==> config.mk <==
export PLATFORM = ihp-sg13g2
export DESIGN_NAME = fetch_unit
export DESIGN_NICKNAME = d
export VERILOG_FILES = /design/src/rtl/rv32i_pkg.sv /design/src/rtl/fetch_queue.sv /design/src/rtl/fetch_unit.sv
export SDC_FILE = /design/constraint.sdc
export NUM_CORES = 1
export LEC_CHECK = 0
export BUFFER_PORTS_ARGS = -buffer_cell sg13g2_buf_2
export CORE_ASPECT_RATIO = 2
export CORE_MARGIN = 30
export CORE_UTILIZATION = 55
export CTS_BUF_LIST = sg13g2_buf_8
export CTS_CLUSTER_SIZE = 8
export DETAILED_ROUTE_END_ITERATION = 12
export GPL_ROUTABILITY_DRIVEN = 0
export GPL_TIMING_DRIVEN = 0
export PLACE_DENSITY = 0.79
export REMOVE_ABC_BUFFERS = 1
export SLEW_MARGIN = 20
export SYNTH_ARGS = -nofsm -noshare
export SYNTH_HDL_FRONTEND = slang
export SYNTH_SLANG_ARGS = --single-unit
==> constraint.sdc <==
create_clock -name clk -period 3.05 [get_ports clk]
set_input_delay 0.4575 -clock clk [delete_from_list [all_inputs] [get_ports clk]]
set_output_delay 0.4575 -clock clk [all_outputs]
set_load 0.01 [all_outputs]
==> src/rtl/rv32i_pkg.sv <==
// Shared RV32I definitions used by the fetch stage and the decoder.
// Holds architectural widths, opcode constants and the fetch queue entry type.
package rv32i_pkg;

  localparam int XLEN = 32;
  localparam int ILEN = 32;

  localparam logic [ILEN-1:0] NOP_INSTR = 32'h0000_0013;

  localparam logic [6:0] OPC_LUI      = 7'b0110111;
  localparam logic [6:0] OPC_AUIPC    = 7'b0010111;
  localparam logic [6:0] OPC_JAL      = 7'b1101111;
  localparam logic [6:0] OPC_JALR     = 7'b1100111;
  localparam logic [6:0] OPC_BRANCH   = 7'b1100011;
  localparam logic [6:0] OPC_LOAD     = 7'b0000011;
  localparam logic [6:0] OPC_STORE    = 7'b0100011;
  localparam logic [6:0] OPC_OP_IMM   = 7'b0010011;
  localparam logic [6:0] OPC_OP       = 7'b0110011;
  localparam logic [6:0] OPC_MISC_MEM = 7'b0001111;
  localparam logic [6:0] OPC_SYSTEM   = 7'b1110011;

  typedef struct packed {
    logic [XLEN-1:0] pc;
    logic            filled;
    logic [ILEN-1:0] instr;
  } fetch_entry_t;

  // Instruction fetches are always word aligned; the low two bits are dropped.
  function automatic logic [XLEN-1:0] word_align(input logic [XLEN-1:0] addr);
    return addr & 32'hFFFF_FFFC;
  endfunction

endpackage

==> src/rtl/fetch_queue.sv <==
// Circular buffer of fetch entries: allocated at request time, filled in order
// by memory responses, popped by decode. Flush empties it in one cycle.
module fetch_queue
  import rv32i_pkg::*;
#(
  parameter int DEPTH = 2
) (
  input  logic                         clk,
  input  logic                         rst_n,
  input  logic                         alloc,
  input  logic [XLEN-1:0]              alloc_pc,
  input  logic                         fill,
  input  logic [ILEN-1:0]              fill_data,
  input  logic                         pop,
  input  logic                         flush,
  output logic                         head_filled,
  output logic [XLEN-1:0]              head_pc,
  output logic [ILEN-1:0]              head_instr,
  output logic [$clog2(DEPTH+1)-1:0]   count
);

  localparam int PW = (DEPTH > 1) ? $clog2(DEPTH) : 1;
  localparam int CW = $clog2(DEPTH + 1);

  fetch_entry_t  entries_r [DEPTH];
  logic [PW-1:0] head_ptr_r;
  logic [PW-1:0] tail_ptr_r;
  logic [PW-1:0] fill_ptr_r;
  logic [CW-1:0] count_r;

  function automatic logic [PW-1:0] ptr_inc(input logic [PW-1:0] ptr);
    if (ptr == PW'(DEPTH - 1)) begin
      return {PW{1'b0}};
    end else begin
      return ptr + PW'(1'b1);
    end
  endfunction

  // Entry storage, pointers and occupancy; flush overrides every other update.
  always_ff @(posedge clk or negedge rst_n) begin
    if (!rst_n) begin
      head_ptr_r <= {PW{1'b0}};
      tail_ptr_r <= {PW{1'b0}};
      fill_ptr_r <= {PW{1'b0}};
      count_r    <= {CW{1'b0}};
      for (int i = 0; i < DEPTH; i++) begin
        entries_r[i] <= '{pc: {XLEN{1'b0}}, filled: 1'b0, instr: {ILEN{1'b0}}};
      end
    end else if (flush) begin
      head_ptr_r <= {PW{1'b0}};
      tail_ptr_r <= {PW{1'b0}};
      fill_ptr_r <= {PW{1'b0}};
      count_r    <= {CW{1'b0}};
      for (int i = 0; i < DEPTH; i++) begin
        entries_r[i].filled <= 1'b0;
      end
    end else begin
      if (alloc) begin
        entries_r[tail_ptr_r] <= '{pc: alloc_pc, filled: 1'b0, instr: NOP_INSTR};
        tail_ptr_r            <= ptr_inc(tail_ptr_r);
      end
      // Fill and pop never target the same entry: pop needs it filled, fill needs it empty.
      if (fill) begin
        entries_r[fill_ptr_r].filled <= 1'b1;
        entries_r[fill_ptr_r].instr  <= fill_data;
        fill_ptr_r                   <= ptr_inc(fill_ptr_r);
      end
      if (pop) begin
        entries_r[head_ptr_r].filled <= 1'b0;
        head_ptr_r                   <= ptr_inc(head_ptr_r);
      end
      case ({alloc, pop})
        2'b10:   count_r <= count_r + CW'(1'b1);
        2'b01:   count_r <= count_r - CW'(1'b1);
        default: count_r <= count_r;
      endcase
    end
  end

  // Head view is zeroed unless the head holds a returned instruction.
  always_comb begin
    head_filled = entries_r[head_ptr_r].filled;
    if (head_filled) begin
      head_pc    = entries_r[head_ptr_r].pc;
      head_instr = entries_r[head_ptr_r].instr;
    end else begin
      head_pc    = {XLEN{1'b0}};
      head_instr = {ILEN{1'b0}};
    end
  end

  assign count = count_r;

endmodule

==> src/rtl/fetch_unit.sv <==
// RV32I instruction fetch stage: owns the PC, issues in-order word requests,
// and hands returned words to decode; redirects flush and drop stale responses.
module fetch_unit
  import rv32i_pkg::*;
#(
  parameter logic [31:0] RESET_PC = 32'h0000_0000,
  parameter int          DEPTH    = 2
) (
  input  logic        clk,
  input  logic        rst_n,
  output logic        imem_req_valid,
  input  logic        imem_req_ready,
  output logic [31:0] imem_req_addr,
  input  logic        imem_rsp_valid,
  input  logic [31:0] imem_rsp_data,
  input  logic        redirect_valid,
  input  logic [31:0] redirect_pc,
  output logic        instr_valid,
  input  logic        instr_ready,
  output logic [31:0] instr,
  output logic [31:0] instr_pc,
  output logic [31:0] instr_pc_plus4
);

  localparam int CW = $clog2(DEPTH + 1);

  logic [XLEN-1:0] fetch_pc_r;
  logic [CW-1:0]   drop_cnt_r;
  logic [CW-1:0]   pend_r;
  logic [CW-1:0]   count_s;
  logic [CW:0]     inflight_s;
  logic [CW:0]     outstanding_s;
  logic            req_fire_s;
  logic            rsp_drop_s;
  logic            rsp_fill_s;
  logic            pop_s;
  logic            head_filled_s;
  logic [XLEN-1:0] head_pc_s;
  logic [ILEN-1:0] head_instr_s;

  // Credit check, handshake decode and response steering.
  always_comb begin
    inflight_s    = {1'b0, count_s} + {1'b0, drop_cnt_r};
    outstanding_s = {1'b0, pend_r} + {1'b0, drop_cnt_r};
    if (rst_n && !redirect_valid && (inflight_s < (CW+1)'(DEPTH))) begin
      imem_req_valid = 1'b1;
    end else begin
      imem_req_valid = 1'b0;
    end
    req_fire_s = imem_req_valid && imem_req_ready;
    rsp_drop_s = imem_rsp_valid && (drop_cnt_r != {CW{1'b0}});
    rsp_fill_s = imem_rsp_valid && (drop_cnt_r == {CW{1'b0}}) && !redirect_valid;
    pop_s      = head_filled_s && instr_ready && !redirect_valid;
  end

  // PC, live-pending and drop counters; a redirect overrides all other updates.
  always_ff @(posedge clk or negedge rst_n) begin
    if (!rst_n) begin
      fetch_pc_r <= word_align(RESET_PC);
      drop_cnt_r <= {CW{1'b0}};
      pend_r     <= {CW{1'b0}};
    end else if (redirect_valid) begin
      fetch_pc_r <= word_align(redirect_pc);
      pend_r     <= {CW{1'b0}};
      // The response landing this cycle is already accounted for by being dropped now.
      if (imem_rsp_valid && (outstanding_s != {(CW+1){1'b0}})) begin
        drop_cnt_r <= CW'(outstanding_s - (CW+1)'(1'b1));
      end else begin
        drop_cnt_r <= CW'(outstanding_s);
      end
    end else begin
      if (req_fire_s) begin
        fetch_pc_r <= fetch_pc_r + 32'd4;
      end
      if (rsp_drop_s) begin
        drop_cnt_r <= drop_cnt_r - CW'(1'b1);
      end
      case ({req_fire_s, rsp_fill_s})
        2'b10:   pend_r <= pend_r + CW'(1'b1);
        2'b01:   pend_r <= pend_r - CW'(1'b1);
        default: pend_r <= pend_r;
      endcase
    end
  end

  fetch_queue #(
    .DEPTH (DEPTH)
  ) u_queue (
    .clk         (clk),
    .rst_n       (rst_n),
    .alloc       (req_fire_s),
    .alloc_pc    (fetch_pc_r),
    .fill        (rsp_fill_s),
    .fill_data   (imem_rsp_data),
    .pop         (pop_s),
    .flush       (redirect_valid),
    .head_filled (head_filled_s),
    .head_pc     (head_pc_s),
    .head_instr  (head_instr_s),
    .count       (count_s)
  );

  // Decode-facing outputs come straight from queue storage.
  always_comb begin
    imem_req_addr = fetch_pc_r;
    instr_valid   = head_filled_s;
    instr         = head_instr_s;
    instr_pc      = head_pc_s;
    if (head_filled_s) begin
      instr_pc_plus4 = head_pc_s + 32'd4;
    end else begin
      instr_pc_plus4 = 32'd0;
    end
  end

endmodule

==> results of run 1 <==
[critical path, stage by stage, from the launching register on]
cell and delay (ns):
dfrbpq_1 0.26, buf_8 0.13, buf_4 0.12, buf_2 0.12, buf_2 0.14, nand3_1 0.11, o21ai_1 0.16, nand4_1 0.27
buf_1 0.13, buf_4 0.08, nor2_2 0.12, nand4_1 0.17, mux2_1 0.16, buf_2 0.09
[per-stage QoR]
step	utilization (%)	total power, W	cell area (sq um)	TNS [ns]
floorplan	-	0.00496	15700	-21.85
global placement	58.9	0.00545	17400	-483.21
detailed placement	62.4	0.00554	18500	-16.56
CTS	67.0	0.00738	19800	0
global route	67.2	0.00768	19900	-0.00116
finish	67.2	0.00740	19900	0
[what timing repair did]
| item | 4_1_cts | 5_1_grt |
|---|---|---|
| cloned | 0 | 0 |
| gates resized for setup | 14 | 12 |
| endpoints found under the setup margin | 62 | 54 |
| setup buffers | 13 | 4 |
| pin swaps | 7 | 3 |
[layout make-up]
type | count | area, sq um
tie cells | 6 | 43.5
clock inverters | 5 | 27.2
inverters | 14 | 87.1
multi-input cells | 734 | 7520
repair buffers | 348 | 2990
clock buffers | 49 | 1160
fillers | 1486 | 9710
flip-flops and latches | 165 | 8080
[power breakdown]
group / internal (W) / total (W) / switching, W
combinational: 0.000633 / 0.00137 / 0.000739
clock: 0.00118 / 0.00185 / 0.000669
sequential: 0.00389 / 0.00418 / 0.000295
[final timing paths]
kind                                                    start                                  to  slack (ns)  cells past startpoint
setup / recovery               u_queue.head_ptr_r$_DFFE_PN0P_                  instr_pc_plus4[31]        0.22                     13
hold / removal             u_queue.entries_r[124]$_DFFE_PN0P_  u_queue.entries_r[124]$_DFFE_PN0P_        0.29                      2
setup reg to reg                    drop_cnt_r[1]$_DFFE_PN0P_  u_queue.entries_r[111]$_DFFE_PN0P_        1.04                      9
hold reg to reg            u_queue.entries_r[124]$_DFFE_PN0P_  u_queue.entries_r[124]$_DFFE_PN0P_        0.29                      2
max in group asynchronous                               rst_n   u_queue.entries_r[66]$_DFFE_PN0N_        1.54                      6
min in group asynchronous                               rst_n  u_queue.entries_r[123]$_DFFE_PN0P_        0.71                      3
[state kept, by name (all words and copies together), names as in the netlist]
signal	cells
u_queue.count	2
u_queue.entries_r	126
u_queue.head_ptr_r	1
u_queue.fill_ptr_r	1
drop_cnt_r	2
u_queue.tail_ptr_r	1
pend_r	2
imem_req_addr	30
[layout by cell type (no fill, tap or decap), types with 17 or more instances in the layout]
cell      Yosys  layout
and2_1       57      57
a22oi_1      17      17
nand2b_1     45      45
inv_1        12      17
nor2_1       73      72
buf_1        88     132
a21oi_1      58      58
nand2_1      68      67
o21ai_1     121     121
dfrbpq_1    165     165
nand3_1      98      98
mux2_1       72      72
xnor2_1      17      17
nand4_1      20      20
buf_2        11     208
buf_8         1      52
[routing by layer]
metal / vias up / track usage (%) / wire, um
Metal1: 4236 / - / -
Metal2: 4091 / 27.0 / 23600
Metal3: 203 / 16.0 / 19400
Metal4: 2 / 0.182 / 1580
Metal5: - / 0 / 12
[kinds of logic (layout without fill, tap and decap cells)]
| group | Yosys count | in the layout | synth area share (%) |
|---|---|---|---|
| AOI/OAI and AO/OA | 208 | 208 | 11.8 |
| xor gates and xnor gates | 33 | 33 | 2.89 |
| buffers and inverters | 119 | 416 | 6.09 |
| DFF | 165 | 165 | 48.7 |
| muxes | 72 | 72 | 7.87 |
| other | 1 | 6 | 0.0437 |
| and+or+nand+nor | 421 | 421 | 22.6 |
==> results.md, run 1 <==
* Status: finished, violations left
* Violations in the final reports: max-fanout violations
* CTS tree: done
* Largest area contributor in the netlist: dfrbpq_1
* Final wirelength at roughly 45000 um
* Chip height at between 300 and 400 um
* GRT Total Usage at a little over a tenth
* Clock transition at path regs at approximately 0.030 ns
* Layout cell share with drive strength beyond 1 at 20.8%
* Unique cell type count in the Yosys netlist at 34
* Area contributors post-synth: dfrbpq_1 49%, mux2_1 7.9%, o21ai_1 6.6%
* Sequential-to-total area share from yosys stat at 48.7%
* Power density cells at ~370 nW/um^2
* Leakage power figure at between 700 and 800 nW
* Slew @ Worst Pin at 0.373 ns
* CTS buffer count at about 50
* Vias in the first global route at 8567
* Finish-stage setup viols at 0
* Routed WL per cell at 33.8 um
* Gr ovfl total at 0
* Clk sinks at 165
* Crit path kind: flip-flop to output port
* Max clock buf depth at 3
* CP endpoint kind: output port
* CTS Hold Bufs at 0
* Site Rows at 64
* CTS H-tree lvls at 5
* First-pass GRT wire length at roughly 65000 um
* Post-Place Cells at ~1300
* Achievable frequency at approximately 350 MHz
* Clock Latency Late Sink at ~0.31 ns
* Largest net degree at the start of global routing at 17
* I/O pin cnt at 200
* Post-Syn Area at ~17000 sq um
* Synthesis-to-finish area growth at 19.9%
* Number of port buffers at 191
* Crit share post-route at between 90% and 100%
* Peak supply drop at between 7 and 8 mV
* Final Hold Violating Endpoints at 0
* CP Launch Type: flip-flop
* CTS root buf: buf_8
* Dominant synthesized flop cell: dfrbpq_1
* Yosys warning total at 1
* Core area at ~30000 sq um
* Dpl hpwl at roughly 35000 um
* Initial antenna violation count at 0
* Final cell count without fillers at 1321
* Pre-CTS setup slack at -0.551 ns
* Ant diodes at 0
* Yosys top cell area share at approximately half
* Syn_area_per_cell at 16.3 sq um
* Taps Inserted at 0
* Crit-path max FO at 8
* Maxcap violations at 0
* Worst Path Required at about 2.6 ns
* Pins Over Slew Limit at 0
* Most numerous cell in the Yosys netlist: dfrbpq_1
* Nets at around 1400
* Initial core utilization at between 50% and 60%
* Via count at about 8500
* Post-layout min period at around 2.8 ns
* Die area at between 50000 and 60000 sq um
* Max-fanout violation count at 1
* Die W at 183 um
* Mapped Cells at between 1000 and 1500
* Commonest cells post-synth: 165 x dfrbpq_1, 121 x o21ai_1, 98 x nand3_1, 88 x buf_1, 73 x nor2_1
* Final Worst Setup Slack at 0.215 ns
* DR vias/cell at 6.46
* Slew HR at 85.1%
* Residual DRC at 0
* Worst min path class: flip-flop to flip-flop
* Final hold slack at ~0.29 ns
* Final Skew at 0.00994 ns
* Critical path arrival at 2.38 ns
* Drt first-iter violations at about 530
* Synth Register Bits at around 170
* Drt first pass iters at 4
* Antenna-violating nets left at 0
Power figures use the tool's default switching activity.
==> run 2: changes to the inputs <==
--- a/config.mk
+++ b/config.mk
@@ -5,6 +5,7 @@
 export SDC_FILE = /design/constraint.sdc
 export NUM_CORES = 1
 export LEC_CHECK = 0
+export ABC_AREA = 1
 export BUFFER_PORTS_ARGS = -buffer_cell sg13g2_buf_2
 export CORE_ASPECT_RATIO = 2
 export CORE_MARGIN = 30
@@ -14,7 +15,7 @@
 export DETAILED_ROUTE_END_ITERATION = 12
 export GPL_ROUTABILITY_DRIVEN = 0
 export GPL_TIMING_DRIVEN = 0
-export PLACE_DENSITY = 0.79
+export PLACE_DENSITY_LB_ADDON = 0.05
 export REMOVE_ABC_BUFFERS = 1
 export SLEW_MARGIN = 20
 export SYNTH_ARGS = -nofsm -noshare
==> results.md, run 2 <==
* Multiplexer share of the synthesized area at less than 1%
* Clk sinks at 165
* Status: finished, violations left
* Maxcap violations at 0
* Chip height at 296 um
* Unique cell type count in the Yosys netlist at 33
* CP top delay family: buffers and inverters
* Layout Cell Area excl Fill at between 20000 and 25000 sq um
* Most frequent cells in the layout: 217 x buf_1, 213 x buf_2, 165 x nand2_1, 164 x dfrbpq_1, 120 x nor2_1
* Clock transition at path regs at approximately 0.03 ns
* Nets at 1538
* Worst min path class: flip-flop to flip-flop
* Synth Register Bits at 165
* Taps Inserted at 0
* Post-Place Cells at approximately 1300
* Drt first pass iters at 4
* Violations in the final reports: max-fanout violations, negative setup slack
* Yosys top cell area share at a little over half
* Finish-stage setup viols at 19
* Residual DRC at 0
* Crit share post-route at 124%
* Largest Register: u_queue.entries_r
* Via count at between 8000 and 9000
* Clock Latency Late Sink at about 0.31 ns
* Synthesis-to-finish area growth at 31.4%
* Leakage power figure at about 580 nW
* Achievable frequency at around 260 MHz
* Die area at 52800 sq um
* Number of port buffers at 191
* Dominant synthesized flop cell: dfrbpq_1
* Yosys warning total at 1
* Commonest non-fill, non-tap cell in the layout: buf_1
* Complex-gate fraction of the synthesized area at between 10% and 20%
* Area contributors post-synth: dfrbpq_1 53%, nand2_1 8.1%, a21oi_1 6.7%
* CTS tree: done
* I/O pin cnt at 200
* Final Worst Setup Slack at -0.737 ns
* Xor and xnor fraction of the mapped netlist area at between 3 and 4%
* Syn_area_per_cell at around 15 sq um
* Pins Over Slew Limit at 0
* Final Skew at about 0.0092 ns
* Ant diodes at 0
* Post-Syn Area at about 15000 sq um
* Slew @ Worst Pin at around 0.35 ns
* Vias in the first global route at ~8900
* Final cell count without fillers at roughly 1500
* Mapped Cells at approximately 1000
* Layout cell share with drive strength beyond 1 at between 20% and 30%
* Routed WL per cell at between 30 and 40 um
* Worst Path Required at around 2.6 ns
* GRT Total Usage at between 10% and 20%
* Largest family of logic cells by synthesized area: simple AND/OR/NAND/NOR gates
* Drt first-iter violations at between 500 and 600
* DR vias/cell at 6.03
* Sequential-to-total area share from yosys stat at between 50% and 60%
* Dpl hpwl at a little over 30000 um
* Most numerous cell in the Yosys netlist: nand2_1
* CP max stage cell: dfrbpq_2
* Final wirelength at around 44000 um
* Final Hold Violating Endpoints at 0
* Max-fanout violation count at 1
* Crit path kind: flip-flop to output port
* Peak supply drop at between 20 and 25 mV
* CTS root buf: buf_8
* Crit-path most repeated cell: buf_1
* RSZ-0062 raised after global routing: true
* Initial antenna violation count at 0
* Gr ovfl total at 0
* Post-layout min period at approximately 3.8 ns
* Largest net degree at the start of global routing at 17
* Largest area contributor in the netlist: dfrbpq_1
* CP Launch Type: flip-flop
* Number of flip-flops in the largest register at 126
* Core area at roughly 28000 sq um
* Placed Area at around 18000 sq um
* Site Rows at 62
* Die W at roughly 180 um
* Power density cells at slightly below 400 nW/um^2
* Max clock buf depth at 3
* Buf/Inv on CP at 33
* Antenna-violating nets left at 0
* Crit-path max FO at 8
* CTS H-tree lvls at 5
* Initial core utilization at between 50% and 60%
* Critical path arrival at between 3 and 4 ns
* CP endpoint kind: output port
* Commonest cells post-synth: 172 x nand2_1, 165 x dfrbpq_1, 128 x nor2_1, 114 x a21oi_1, 105 x o21ai_1
* First-pass GRT wire length at approximately 66000 um
* Simple-Gate Fraction of Synth Area at ~20%
* CTS buffer count at slightly below 50
* Worst path max stage delay at roughly 0.23 ns
* Slew HR at a little under nine tenths
* Final core occ at 73.2%
run 2: changes by cell type after synthesis, moves of 56 or more:
cell | before | now
nand3_1 | 98 | 21
inv_1 | 12 | 103
a21oi_1 | 58 | 114
mux2_1 | 72 | 7
nand2_1 | 68 | 172
run 2: worst paths after layout:
check / startpoint / endpoint / slack [ns] / cells after the start
setup / recovery: u_queue.head_ptr_r$_DFFE_PN0P_ / instr_pc_plus4[5] / -0.74 / 37
hold / removal: u_queue.entries_r[12]$_DFFE_PN0N_ / u_queue.entries_r[12]$_DFFE_PN0N_ / 0.29 / 2
setup reg to reg: imem_req_addr[5]$_DFFE_PN0P_ / imem_req_addr[31]$_DFFE_PN0P_ / 0.19 / 20
hold reg to reg: u_queue.entries_r[12]$_DFFE_PN0N_ / u_queue.entries_r[12]$_DFFE_PN0N_ / 0.29 / 2
max in group asynchronous: rst_n / u_queue.entries_r[127]$_DFFE_PN0P_ / 1.87 / 4
min in group asynchronous: rst_n / u_queue.entries_r[8]$_DFFE_PN0N_ / 0.60 / 2
run 2: per-layer routing:
| metal | share of wire [%] | vias to the layer above | wire (um) | global-route usage (%) |
|---|---|---|---|---|
| Metal5 | 0 | - | 0 | 0 |
| Metal4 | 5.6 | 0 | 2490 | 0.512 |
| Metal3 | 45 | 315 | 19800 | 17.2 |
| Metal2 | 50 | 4190 | 22100 | 27.9 |
| Metal1 | - | 4368 | - | - |
run 2: logic make-up (layout without fill, tap and decap cells):
logic type	count (synthesis)	after routing
AOI/OAI and AO/OA	258	258
xor gates and xnor gates	38	38
buffers and inverters	176	611
DFF	165	165
muxes	7	7
other	1	6
and+or+nand+nor	386	386
run 2: repair_timing:
item,in CTS,in global routing
setup buffers,187,47
resized for setup,71,22
pin swaps,17,18
hold buffers,0,0
setup endpoints to repair,109,56
run 2: per-stage QoR:
stage / hold WS, ns / setup TNS, ns / setup slack (ns) / power, W
6_report: 0.287 / -7.38 / -0.737 / 0.00790
4_1_cts: 0.289 / -6.14 / -0.494 / 0.00783
3_5_place_dp: 0.281 / -88.02 / -2.10 / 0.00589
3_3_place_gp: 0.277 / -774.47 / -4.81 / 0.00580
2_1_floorplan: 0.268 / -67.90 / -1.80 / 0.00528
5_1_grt: 0.300 / -12.00 / -0.966 / 0.00824
run 2: final cells by class:
| class | count | area [sq um] |
|---|---|---|
| Clock inverter | 5 | 27.2 |
| Clock buffer | 49 | 1160 |
| Timing Repair Buffer | 446 | 3910 |
| Sequential cell | 165 | 8080 |
| Multi-Input combinational cell | 689 | 6300 |
| Inverter | 111 | 664 |
| Fill cell | 1330 | 7380 |
| Tie cell | 6 | 43.5 |
run 2: power breakdown:
part           switching, W  total, W  internal [W]
combinational      0.000961   0.00165      0.000685
sequential         0.000307   0.00440       0.00409
clock              0.000671   0.00185       0.00118
run 2: worst min-delay path, stage by stage, from the launching register on:
cell and delay, ns:
dfrbpq_1 0.17, nand2_1 0.04, o21ai_1 0.04
==> run 3: changes to the inputs <==
--- a/config.mk
+++ b/config.mk
@@ -7,10 +7,11 @@
 export LEC_CHECK = 0
 export ABC_AREA = 1
 export BUFFER_PORTS_ARGS = -buffer_cell sg13g2_buf_2
+export CELL_PAD_IN_SITES_DETAIL_PLACEMENT = 1
+export CELL_PAD_IN_SITES_GLOBAL_PLACEMENT = 1
 export CORE_ASPECT_RATIO = 2
 export CORE_MARGIN = 30
-export CORE_UTILIZATION = 55
-export CTS_BUF_LIST = sg13g2_buf_8
+export CORE_UTILIZATION = 46
 export CTS_CLUSTER_SIZE = 8
 export DETAILED_ROUTE_END_ITERATION = 12
 export GPL_ROUTABILITY_DRIVEN = 0
==> results.md, run 3 (synthesis results as in run 2) <==
* Status: finished, violations left
* Violations in the final reports: max-fanout violations, negative setup slack
* DR vias/cell at around 6.0
* Clock transition at path regs at ~0.030 ns
* Gr ovfl total at 0
* Total Power at roughly 0.0083 W
* Maxcap violations at 0
* Most frequent cells in the layout: 211 x buf_2, 186 x buf_1, 165 x nand2_1, 164 x dfrbpq_1, 121 x nor2_1
* Post-route setup TNS at -5.01 ns
* CTS tree: done
* CTS H-tree lvls at 5
* Post-layout min period at about 3.6 ns
* Site Rows at 68
* Top Usage Layer GRT: Metal2
* Metal3 Use GR at 15.8%
* Routed WL per cell at roughly 32 um
* RSZ-0062 raised after global routing: true
* Layout cell share with drive strength beyond 1 at approximately 22%
* Clk sinks at ~170
* Final Skew at between 0.015 and 0.02 ns
* Ant diodes at 0
* Dpl hpwl at 34000 um
* Final Hold Violating Endpoints at 0
* Synthesis-to-finish area growth at 31.7%
* Number of flip-flops in the largest register at roughly 130
* Residual DRC at 0
* Taps Inserted at 0
* Fill count at around 2300
* CP max stage cell: dfrbpq_2
* Final Worst Setup Slack at -0.524 ns
* Max clock buf depth at 3
* Drt first-iter violations at 481
* GRT Total Usage at about 10%
* Final wirelength at approximately 46000 um
* Drt first pass iters at 5
* Peak supply drop at approximately 9.7 mV
* Clock power share at approximately 28%
* Antenna-violating nets left at 0
* Worst Path Required at 2.59 ns
* Max-fanout violation count at 1
* Internal cell power at roughly 0.0063 W
* Core area at 33100 sq um
* Slew @ Worst Pin at 0.276 ns
* Crit share post-route at 117%
* FF-to-FF path depth at 18
* Combinational share of power at around a fifth
* Crit-path most repeated cell: nor2_2
* Vias in the first global route at 9062
* Worst Hold Depth at 3
* P_sw at between 0.002 and 0.0025 W
* Seq pwr share at between 50% and 60%
* Initial core utilization at 46.5%
* CTS buffer count at 49
* Metal4 Use GR at less than 1%
* Die area at ~60000 sq um
* Commonest non-fill, non-tap cell in the layout: buf_2
* Die W at 189 um
* Largest net degree at the start of global routing at 17
* Number of port buffers at between 150 and 200
* Sw frac at roughly 24%
* Power density cells at between 400 and 500 nW/um^2
* Via count at between 8000 and 9000
* CTS root buf: buf_8
* Nets at 1500
* Crit path kind: flip-flop to output port
* Slew HR at roughly nine tenths
* Achievable frequency at 280 MHz
* Initial antenna violation count at 0
* Chip height at around 320 um
* Critical path arrival at roughly 3.1 ns
* Critical R2R Capture: imem_req_addr[30]$_DFFE_PN0P_
* CTS Hold Bufs at 0
* Metal2 Track Usage GR at approximately a quarter
* Leakage power figure at a little under 800 nW
* Finish-stage setup viols at 14
* Worst min path class: input pin to flip-flop
* Pins Over Slew Limit at 0
* Worst R2R Start: imem_req_addr[2]$_DFFE_PN0P_
* R2R setup slack at about 0.25 ns
* Min-delay src: imem_rsp_data[30]
* CP endpoint kind: output port
* I/O pin cnt at 200
* Crit-path max FO at 8
* Worst path max stage delay at roughly 0.22 ns
* Hold EP: u_queue.entries_r[30]$_DFFE_PN0N_
* Largest Register: u_queue.entries_r
* First-pass GRT wire length at slightly below 70000 um
* CP Launch Type: flip-flop
* Clock Latency Late Sink at roughly 0.38 ns
run 3: cell types whose count changed in the layout (fill, tap and decap cells not counted), sizes merged:
cell,change
buf,-38
run 3: area by class of cell:
cell class	count	area, sq um	share of cell area, %
Sequential cell	165	8080	39.9
Multi-Input combinational cell	689	6270	31.0
Timing Repair Buffer	408	3650	18.0
Clock buffer	49	1500	7.43
Inverter	111	664	3.28
Tie cell	6	43.5	0.215
Clock inverter	5	27.2	0.134
run 3: power groups by stage:
stage	sequential, W	clock [W]	combinational (W)
after floorplan	0.00435	0	0.000928
after global placement	0.00442	0	0.00141
after detailed placement	0.00441	0	0.00151
after CTS	0.00439	0.00231	0.00160
after global routing	0.00446	0.00241	0.00182
final	0.00440	0.00232	0.00162
run 3: how the worst max path moves through the flow:
stage,cells past startpoint,startpoint,slack (ns),end
after floorplan,22,u_queue.head_ptr_r$_DFFE_PN0P_,-1.80,instr_pc_plus4[30]
after global placement,22,u_queue.head_ptr_r$_DFFE_PN0P_,-5.15,instr_pc_plus4[31]
after detailed placement,31,u_queue.head_ptr_r$_DFFE_PN0P_,-2.60,instr_pc_plus4[31]
after CTS,31,u_queue.head_ptr_r$_DFFE_PN0P_,-0.67,instr_pc_plus4[30]
after global routing,30,u_queue.head_ptr_r$_DFFE_PN0P_,-0.82,instr_pc_plus4[31]
final,31,u_queue.head_ptr_r$_DFFE_PN0P_,-0.52,instr_pc_plus4[30]
run 3: per-layer routing:
layer / vias up / routed length [um]
Metal1: 4294 / -
Metal2: 4102 / 25000
Metal3: 151 / 20400
Metal4: 0 / 1000
Metal5: - / 0
run 3: metrics by stage:
step	setup slack, ns	cell area, sq um	hold slack [ns]	utilization (%)	std cells
finish	-0.524	20200	0.274	61.2	1433
global route	-0.823	20200	0.241	61.2	1433
CTS	-0.675	20200	0.250	61.2	1443
detailed placement	-2.60	17500	0.281	52.9	1281
global placement	-5.15	16600	0.278	50.3	1162
floorplan	-1.80	14900	0.268	-	971
run 3: repair_timing:
action | in CTS | in global routing
setup buffers | 150 | 46
gates cloned | 0 | 0
setup endpoints to repair | 106 | 52
pin swaps | 18 | 16
gates resized for setup | 66 | 24
run 3: worst max-delay path, delay by kind of cell (launching register included):
family	cells	cell delay [ns]
flip-flops	1	0.22
AND/OR/NAND/NOR	17	1.52
buffers and inverters	12	0.82
AO/OA/AOI/OAI	1	0.04
XOR/XNOR	1	0.11
